[src/rtl/rom_boot_fetch.sv]
// Boot ROM fetch engine: assembles 1..NHW halfwords from an async-read 16-bit ROM.
// Optional one-line prefetch buffer enabled by `define ROM_BOOT_FETCH_PREF_EN.
module rom_boot_fetch #(
  parameter int NHW  = 2,
  parameter int ADRW = 8,
  parameter int WAIT = 0
) (
  input  logic                clk,
  input  logic                rst,
  input  logic                req,
  input  logic [ADRW-1:0]     adr,
  input  logic                fcmdl,
  output logic [16*NHW-1:0]   dat,
  output logic                ack,
  output logic                busy,
  output logic [ADRW-1:0]     rom_adr,
  input  logic [15:0]         rom_dat,
  input  logic [15:0]         rom_siz,
  output logic [15:0]         romsiz
);

  // state | meaning
  // IDLE  | waiting for req; rom_adr holds its last value
  // ACC   | reading halfwords for the requested fetch
  // DONE  | one-cycle ack, dat valid
  // PREF  | background fetch of the next line into pbuf (prefetch build only)

  localparam int              DW    = 16 * NHW;
  localparam logic [ADRW-1:0] LMASK = ADRW'(NHW - 1);
  localparam logic [ADRW-1:0] LSTEP = ADRW'(NHW);
  localparam logic [1:0]      WLOAD = 2'(WAIT);
  localparam logic [1:0]      HLOAD = 2'(NHW - 1);

`ifdef ROM_BOOT_FETCH_PREF_EN
  typedef enum logic [1:0] {S_IDLE, S_ACC, S_DONE, S_PREF} state_t;
`else
  typedef enum logic [1:0] {S_IDLE, S_ACC, S_DONE} state_t;
`endif

  state_t          state_q, state_d;
  logic [ADRW-1:0] rom_adr_q, rom_adr_d;
  logic [1:0]      wcnt_q, wcnt_d;
  logic [1:0]      hcnt_q, hcnt_d;
  logic            full_q, full_d;
  logic [DW-1:0]   sreg_q, sreg_d;
  logic [DW-1:0]   dat_q, dat_d;
`ifdef ROM_BOOT_FETCH_PREF_EN
  logic [ADRW-1:0] base_q, base_d;
  logic [ADRW-1:0] pline_q, pline_d;
  logic [DW-1:0]   pbuf_q, pbuf_d;
  logic            pvalid_q, pvalid_d;
`endif

  logic            start, stepping, last_cap, hit;
  logic [ADRW-1:0] req_base;
  logic [DW-1:0]   shifted;

  always_comb begin
    state_d   = state_q;
    rom_adr_d = rom_adr_q;
    wcnt_d    = wcnt_q;
    hcnt_d    = hcnt_q;
    full_d    = full_q;
    sreg_d    = sreg_q;
    dat_d     = dat_q;
`ifdef ROM_BOOT_FETCH_PREF_EN
    base_d    = base_q;
    pline_d   = pline_q;
    pbuf_d    = pbuf_q;
    pvalid_d  = pvalid_q;
`endif
    start    = 1'b0;
    hit      = 1'b0;
    shifted  = DW'({sreg_q, rom_dat});
    req_base = fcmdl ? (adr & ~LMASK) : adr;
    stepping = (state_q == S_ACC);
`ifdef ROM_BOOT_FETCH_PREF_EN
    if (state_q == S_PREF && !req) stepping = 1'b1;
    hit = fcmdl && pvalid_q && (req_base == pline_q);
`endif
    last_cap = stepping && (wcnt_q == '0) && (hcnt_q == '0);

    // Shared halfword sequencer for demand fetches and prefetches
    if (stepping) begin
      if (wcnt_q == '0) begin
        sreg_d = shifted;
        if (hcnt_q != '0) begin
          rom_adr_d = rom_adr_q + ADRW'(1);
          hcnt_d    = hcnt_q - 2'd1;
          wcnt_d    = WLOAD;
        end
      end else begin
        wcnt_d = wcnt_q - 2'd1;
      end
    end

    case (state_q)
      S_IDLE: start = req;
      S_ACC: begin
        if (last_cap) begin
          state_d = S_DONE;
          dat_d   = full_q ? shifted : DW'(rom_dat);
        end
      end
      S_DONE: begin
        state_d = S_IDLE;
`ifdef ROM_BOOT_FETCH_PREF_EN
        if (full_q) begin
          state_d   = S_PREF;
          pline_d   = base_q + LSTEP;
          rom_adr_d = base_q + LSTEP;
          hcnt_d    = HLOAD;
          wcnt_d    = WLOAD;
          pvalid_d  = 1'b0;
        end
`endif
      end
`ifdef ROM_BOOT_FETCH_PREF_EN
      S_PREF: begin
        if (req) begin
          start = 1'b1;
        end else if (last_cap) begin
          pbuf_d   = shifted;
          pvalid_d = 1'b1;
          state_d  = S_IDLE;
        end
      end
`endif
      default: state_d = S_IDLE;
    endcase

    // A request taken in IDLE (or aborting a prefetch) overrides the above
    if (start) begin
      full_d = fcmdl;
`ifdef ROM_BOOT_FETCH_PREF_EN
      base_d   = req_base;
      pvalid_d = 1'b0;
`endif
      if (hit) begin
        state_d = S_DONE;
`ifdef ROM_BOOT_FETCH_PREF_EN
        dat_d = pbuf_q;
`endif
      end else begin
        state_d   = S_ACC;
        rom_adr_d = req_base;
        hcnt_d    = fcmdl ? HLOAD : 2'd0;
        wcnt_d    = WLOAD;
      end
    end
  end

  always_ff @(posedge clk or posedge rst) begin
    if (rst) begin
      state_q   <= S_IDLE;
      rom_adr_q <= '0;
      wcnt_q    <= '0;
      hcnt_q    <= '0;
      full_q    <= 1'b0;
      sreg_q    <= '0;
      dat_q     <= '0;
`ifdef ROM_BOOT_FETCH_PREF_EN
      base_q    <= '0;
      pline_q   <= '0;
      pbuf_q    <= '0;
      pvalid_q  <= 1'b0;
`endif
    end else begin
      state_q   <= state_d;
      rom_adr_q <= rom_adr_d;
      wcnt_q    <= wcnt_d;
      hcnt_q    <= hcnt_d;
      full_q    <= full_d;
      sreg_q    <= sreg_d;
      dat_q     <= dat_d;
`ifdef ROM_BOOT_FETCH_PREF_EN
      base_q    <= base_d;
      pline_q   <= pline_d;
      pbuf_q    <= pbuf_d;
      pvalid_q  <= pvalid_d;
`endif
    end
  end

  assign dat     = dat_q;
  assign ack     = (state_q == S_DONE);
  assign busy    = (state_q == S_ACC) || (state_q == S_DONE);
  assign rom_adr = rom_adr_q;
  assign romsiz  = rom_siz;

endmodule
[config.mk]
export PLATFORM = asap7
export DESIGN_NAME = rom_boot_fetch
export DESIGN_NICKNAME = d
export VERILOG_FILES = /design/src/rtl/rom_boot_fetch.sv
export SDC_FILE = /design/constraint.sdc
export NUM_CORES = 1
export LEC_CHECK = 0
export ABC_AREA = 0
export BUFFER_PORTS_ARGS = -buffer_cell BUFx2_ASAP7_75t_R
export CORE_UTILIZATION = 53
export CORNER = WC
export DETAILED_ROUTE_END_ITERATION = 6
export HOLD_SLACK_MARGIN = 5.0
export PLACE_DENSITY = 0.84
export SYNTH_ARGS = -nofsm -noshare
export SYNTH_HDL_FRONTEND = slang
export SYNTH_SLANG_ARGS = --single-unit
export TNS_END_PERCENT = 5
[constraint.sdc]
# times in ps, capacitances in fF
create_clock -name clk -period 480 [get_ports clk]
set_input_delay 120 -clock clk [delete_from_list [all_inputs] [get_ports clk]]
set_output_delay 120 -clock clk [all_outputs]
set_load 10 [all_outputs]
; Word level (Yosys, flattened, before mapping)
; Cells that the tools add are included.
; W data, S select, Z words.
[classes]
muxes = 19
n_eq_ne = 5
reduce_logical = 15
n_addsub = 3
[ops]
columns = op, count
row1 = $mux W32, 1
row2 = $mux W8, 4
row3 = $mux W2, 10
row4 = $add A8 B1 Y8 const B, 1
row5 = $reduce_and A2 Y1, 4
row6 = $reduce_bool A2 Y1, 4
row7 = $logic_not A2 Y1, 3
row8 = $ne A3 B2 Y1 const B, 2
row9 = $pmux W2 S2, 1
row10 = $sub A2 B1 Y2 const B, 2
row11 = $mux W1, 3
row12 = $reduce_and A3 Y1, 1
row13 = $eq A2 B1 Y1 const B, 1
row14 = $eq A2 B2 Y1 const B, 1
row15 = $logic_and A1 B1 Y1, 2
row16 = $ne A2 B2 Y1 const B, 1
row17 = $logic_or A1 B1 Y1, 1
[totals]
register_bits = 63
word_cells = 49

; Logic depth before layout (Yosys ltp)
; Gate-level depths: netlist (run 1).
[logic_depth]
word_depth = 6
mapped_depth = 7

; Worst setup path before layout (run 1)
; Ideal clock, no wire load.
[synth_path]
kind = flip-flop to flip-flop
startpoint = register state_q[1]
endpoint = register dat_q[30] (netlist: dat[30])
stages_incl_launch_ff = 8
required_ps = 441.5
slack_ps = 98.6
setup_time_ps = 38.5
n_path_buf = 3
arrival_ps = 342.9
path_cell_list = DFFASRHQNx1 -> BUFx6f -> NAND2x2 -> OR5x1 -> BUFx3 -> BUFx4f -> OR3x1 -> OAI21x1
[synth_via]
elab_chain_len = 4
[synth_lines]
columns = item, line
row1 = from (decl), 40  ; state_t state_q, state_d;
row2 = from (signal assigned), 169  ; state_q <= state_d;
row3 = $eq A2 B1 Y1 (*), "76, 97"
row4 = $logic_and A1 B1 Y1 (2 in a row), 81  ; last_cap = stepping && (wcnt_q == '0) && (hcnt_q == '0);
row5 = $reduce_and A2 Y1 (no source line) (*), n/a
row6 = to (signal assigned), 175  ; dat_q <= dat_d;
row7 = to (decl), 46  ; logic [DW-1:0] dat_q, dat_d;
; Every way passes the cells marked *; elsewhere a longest branch is shown, timed or not.
; A chain may end at the register's enable or synchronous reset.

; Final worst setup path (run 1)
[layout_path]
startpoint = register state_q[1]
endpoint = output port busy
[layout_via]
elab_chain_len = 2
[layout_lines]
columns = item, line
row1 = $eq A2 B1 Y1 or $eq A2 B2 Y1 (tied branches), 187  ; assign busy = (state_q == S_ACC) || (state_q == S_DONE);
row2 = $logic_or A1 B1 Y1 (*), 187
row3 = to (decl), 15  ; output logic busy,
; Marks and branches as above.

==> results.cfg, run 1 <==
[routing]
drt-initial-drc-count = 84
wire_per_inst_um = 1.61
finalWirelength_um = 783
routed-via-count = 2936
via_per_inst = 6.05
ant_nets = 0
drc = 0
firstDrtPassIters = 2

[clock_network]
cts_tree = built
cts-root-buf = BUFx2
clk_latency_ps = 94
cts_made_buffers = 9
clk_pin_slew_ps = 50
cts.htree.levels = 3
cts_sinks = 63
holdBufCountCts = 0
clockBufferDepth = 2

[setup_path]
path_class = register to primary output
critPathArrivalTime_ps = 339
cp_cell_sequence = BUFx2 -> XOR2x2 -> BUFx3
cp-start-kind = register
cpMaxStageDelayCell = DFFASRHQNx1
critPathMaxStageDelay_ps = 100
r2r_slack_ps = 29
r2r-end = dat[28]
reg2reg_from = state_q[1]
cp-end-kind = primary output
reg2regPathDepth = 6
cp_top_family = flip-flops
cp_max_fo = 5
required_ps = 360
path_buf_inv = 2
cp.depth = 3

[die]
std_cell_rows = 33
die_area_um2 = 125
initial_core_util_pct = 54.7
coreArea_um2 = 81.3
ioPinCount = 102
die-height_um = 11.2
die_w_um = 11.2

[layout]
fillers = 423
diodes = 0
syn2layout_area_growth_pct = 21.0
multiInputGateArea_um2 = 15.3
drive_gt1_share_pct = 39.9
nets = 458
regArea_um2 = 23.9

[hold_path]
min_to = sreg_q[13]
min_from = rom_dat[13]
min_path_type = primary input to register
whs_path_depth = 2

[timing]
min_period_ps = 459
fin_ws_ps = 21.0
fin_skew_ps = 8.35
fin_tns_setup_ps = 0
drv_slew = 0
hold_viol = 0
tightest_slew_ps = 211
finalCritPeriodShare_pct = 95.6
whs_ps = 52.8
fmax_mhz = 2180
slew_headroom_pct = 34.2
rsz0062_at_grt = no
final-setup-viol-count = 0

[synthesis]
ys.flop_type = DFFASRHQNx1
synth_top_area_share_pct = 53.7
ys_seq_area_share_pct = 53.7
ys_warn_count = 1
synth.distinct_cells = 28
synthArstFlopShare_pct = 100
yosys.area.top_type = DFFASRHQNx1
syn-cell-area_um2 = 44.5
syn_inst = 300
ys_seq_elements = 63
syn_area_per_cell_um2 = 0.148
synth_common_cells = 63 x DFFASRHQNx1, 48 x INVx1, 36 x OA21x2
synth.area.top_cells = DFFASRHQNx1 54%, OA21x2 8.3%, OAI21x1 5.2%
post-synth-top-count-cell = DFFASRHQNx1

[global_routing]
grt_pass1_wl_mm = 1.29
grt_usage_pct = 8.10
grt-ovfl-total = 0
grt_pass1_vias = 2834
grt_max_degree = 40

[placement]
place_ws_ps = 52.4
port_buffers = 69
place.gp.congestion = 0.558
hpwl_um = 574

[run_status]
outcome = completed

[run]
max-cap-violations = 0

[power_and_ir_drop]
irDropWorstVdd_v = 0.00360
power.density_mw_per_mm2 = 14500
leakage_nw = 485
## cells in the final DEF (no fill, tap or decap)
| cell type | instances |
|---|---|
| XNOR2x1 | 2 |
| AND3x1 | 3 |
| INVx1 | 47 |
| BUFx6f | 2 |
| TIEHIx1 | 63 |
| OA21x2 | 36 |
| XOR2x2 | 1 |
| NOR2x1 | 3 |
| NAND3x1 | 1 |
| DFFASRHQNx1 | 63 |
| AO31x2 | 2 |
| INVx3 | 2 |
| AND2x2 | 6 |
| OAI21x1 | 20 |
| BUFx3 | 1 |
| OR3x1 | 23 |
| OAI22x1 | 1 |
| OR2x2 | 20 |
| AO21x1 | 1 |
| BUFx8 | 2 |
| AOI221x1 | 1 |
| BUFx10 | 4 |
| NAND2x1 | 19 |
| BUFx2 | 85 |
| OR5x1 | 1 |
| AO22x2 | 1 |
| NAND2x2 | 1 |
| OA211x2 | 4 |
| OR4x1 | 4 |
## flip-flops by register name (all words and copies together), names as in the netlist
register and count:
dat 32, sreg_q 16, rom_adr 8, wcnt_q 2, full_q 1, hcnt_q 2, state_q 2
## worst register-to-register path, stage by stage (launching register included)
cell and delay, ps:
DFFASRHQNx1 94, BUFx2 38, NAND2x2 17, OR5x1 91, BUFx2 87, OR3x1 77
OAI21x1 15
## how the worst max path moves through the flow
stage	startpoint	end	slack, ps
detailed placement	wcnt_q[0]	dat[31]	52
floorplan	rst	dat[0]	75
CTS	state_q[1]	busy	8
finish	state_q[1]	busy	21
global placement	wcnt_q[0]	dat[26]	62
global route	state_q[1]	busy	4
## cell families (layout without fill, tap and decap cells)
family | after synthesis | in the layout | share of synthesized area [%]
AOI/OAI and AO/OA | 66 | 66 | 16.9
other | 1 | 63 | 0.0983
buffers and inverters | 86 | 143 | 11.8
DFF | 63 | 63 | 53.7
xor gates and xnor gates | 3 | 3 | 1.15
and+or+nand+nor | 81 | 81 | 16.4
## routing by layer
metal	routed length, um	track usage (%)	share of wire (%)
M5	40	3.71	5.1
M2	278	17.0	36
M6	0	0.104	0
M3	381	15.8	49
M7	0	0	0
M4	81	3.41	10
## timing repair
| item | in CTS | in global routing |
|---|---|---|
| setup endpoints to repair | 1 | 1 |
| setup buffers | 2 | 0 |
| gates resized for setup | 0 | 1 |
## layout make-up
class / instances / area share, %
flip-flops and latches: 63 / 44.4
clock buffers: 16 / 3.52
repair buffers: 78 / 10.9
multi-input cells: 150 / 28.5
tie cells: 63 / 5.12
inverters: 49 / 4.09
well taps: 66 / 3.57
## stage by stage
step	utilization, %	cell area [um2]	total power (W)	std cells
5_1_grt	66.2	53.8	0.000808	485
2_1_floorplan	-	47.2	0.000643	362
3_3_place_gp	63.7	51.8	0.000683	467
6_report	66.2	53.8	0.000783	485
4_1_cts	66.2	53.8	0.000784	485
3_5_place_dp	63.7	51.8	0.000689	467
## report_power, final
part	internal (W)	switching, W
logic	0.000157	0.000282
clock network	0.0000543	0.0000407
registers	0.000206	0.0000420
No activity file was read; power rests on OpenSTA's default activity.
==> inputs of run 2 (changes only) <==
--- a/config.mk
+++ b/config.mk
@@ -7,11 +7,11 @@
 export LEC_CHECK = 0
 export ABC_AREA = 0
 export BUFFER_PORTS_ARGS = -buffer_cell BUFx2_ASAP7_75t_R
-export CORE_UTILIZATION = 53
+export CORE_UTILIZATION = 48
 export CORNER = WC
 export DETAILED_ROUTE_END_ITERATION = 6
 export HOLD_SLACK_MARGIN = 5.0
-export PLACE_DENSITY = 0.84
+export PLACE_DENSITY = 0.8
 export SYNTH_ARGS = -nofsm -noshare
 export SYNTH_HDL_FRONTEND = slang
 export SYNTH_SLANG_ARGS = --single-unit
==> constraint.sdc (replaced) <==
# times in ps, capacitances in fF
create_clock -name clk -period 420 [get_ports clk]
set_input_delay 105 -clock clk [delete_from_list [all_inputs] [get_ports clk]]
set_output_delay 105 -clock clk [all_outputs]
set_load 10 [all_outputs]
==> results.cfg, run 2 (synthesis results as in run 1) <==
[run_status]
outcome = complete, but fails checks
violations = negative setup slack

[layout]
final_cells = 493
diodes = 0
utilization_pct = 60.0
largest_reg_flops = 32
nets = 462
final_cell_mix = 78 x BUFx2, 63 x DFFASRHQNx1, 63 x TIEHIx1
syn2layout_area_growth_pct = 21.7
final_common_cell = BUFx2
fillers = 506
drive_gt1_share_pct = 40.9

[setup_path]
cp-end-kind = primary output
cp_max_fo = 3
cp-start-kind = register
r2r_slack_ps = 11
path_class = register to primary output
critPathArrivalTime_ps = 342
required_ps = 315

[timing]
tightest_slew_ps = 206
fin_skew_ps = 9.43
rsz0062_at_grt = yes
min_period_ps = 447
fin_ws_ps = -27.5
drv_slew = 0
hold_viol = 0
fmax_mhz = 2230
fin_tns_setup_ps = -27.5
final-setup-viol-count = 1
slew_headroom_pct = 35.7
finalCritPeriodShare_pct = 107

[power_and_ir_drop]
p_sw_share_pct = 48.4
leakage_nw = 492
finalPower_w = 0.000886
p_seq_share_pct = 32.1
p_switching_w = 0.000429
comb_power_share_pct = 58.3
p_clk_share_pct = 9.6
internal_power_w = 0.000457
power.density_mw_per_mm2 = 16400
irDropWorstVdd_v = 0.00480

[routing]
ant_nets = 0
wire_per_inst_um = 1.66
finalWirelength_um = 820
firstDrtPassIters = 2
routed-via-count = 2893
wl_m3_um = 389
drc = 0
drt-initial-drc-count = 82
wirelength_m2_um = 294
wl_m4_um = 90
via_per_inst = 5.87

[placement]
hpwl_um = 600
port_buffers = 69
place.gp.congestion = 0.524
place_inst = 475
place_ws_ps = 21.9

[global_routing]
grt-ovfl-total = 0
grt_usage_pct = 7.73
grt_pass1_vias = 2850
grt_max_degree = 38
grt_pass1_wl_mm = 1.34

[die]
ioPinCount = 102
std_cell_rows = 35
die_area_um2 = 135
die-height_um = 11.6
die_w_um = 11.6
coreArea_um2 = 90.3
initial_core_util_pct = 49.3

[clock_network]
cts_made_buffers = 9
cts_sinks = 63
clockBufferDepth = 2
clk_latency_ps = 96
holdBufCountCts = 0
cts.htree.levels = 3
cts_tree = built
clk_pin_slew_ps = 56
cts-root-buf = BUFx2

[hold_path]
min_path_type = primary input to asynchronous set/reset pin

[run]
max-cap-violations = 0
## run 2: cell types whose count changed in the layout (fill, tap and decap cells not counted), moves of 4 or more
cell    before  now
BUFx2       85   78
BUFx3        1    6
BUFx10       4    0
BUFx6f       2    6
## run 2: power by group through the flow
stage / clock network (W) / registers (W) / logic, W
after floorplan: 0 / 0.000278 / 0.000457
after global placement: 0 / 0.000288 / 0.000499
after detailed placement: 0 / 0.000290 / 0.000505
after CTS: 0.0000850 / 0.000285 / 0.000516
after global routing: 0.0000909 / 0.000289 / 0.000537
final: 0.0000851 / 0.000285 / 0.000517
## run 2: worst max-delay path: stages (launching register included)
cell,delay [ps]
DFFASRHQNx1,117
BUFx3,44
XOR2x2,51
BUFx6f,34
## run 2: path summary, 6_finish.rpt
kind / start / endpoint / cells after the start
min: rst / dat[25] / 2
max reg2reg: state_q[0] / dat[18] / 5
min in group clk: adr[4] / rom_adr[4] / 2
max: state_q[1] / busy / 3
max in group asynchronous: rst / wcnt_q[1] / 3
min reg2reg: wcnt_q[1] / wcnt_q[0] / 1
## run 2: layer usage
layer / track usage [%] / share of wire (%) / vias to the layer above
M2: 16.3 / 36 / 1556
M6: 0.0469 / 0 / 0
M5: 3.58 / 5.6 / 2
M3: 14.9 / 47 / 155
M4: 3.49 / 11 / 79
M7: 0 / 0 / -
M1: - / - / 1101
## run 2: stage by stage
| step | hold WS (ps) | cell area (um2) |
|---|---|---|
| floorplan | 79.1 | 47.2 |
| CTS | 26.4 | 54.0 |
| finish | 26.5 | 54.2 |
| detailed placement | 81.9 | 52.3 |
| global placement | 82.4 | 52.3 |
| global route | 20.1 | 54.2 |
## run 2: area by class of cell
cell class | instances | area (um2) | share of cell area (%)
Sequential cell | 63 | 23.9 | 44.1
Multi-Input combinational cell | 150 | 15.3 | 28.3
Timing Repair Buffer | 82 | 6.55 | 12.1
Tie cell | 63 | 2.76 | 5.09
Inverter | 49 | 2.23 | 4.12
Tap cell | 70 | 2.04 | 3.77
Clock buffer | 10 | 0.831 | 1.53
Clock inverter | 6 | 0.539 | 0.996
## run 2: what timing repair did
action,CTS,global route
setup buffers,2,0
gates resized for setup,12,6
endpoints found under the setup margin,3,14
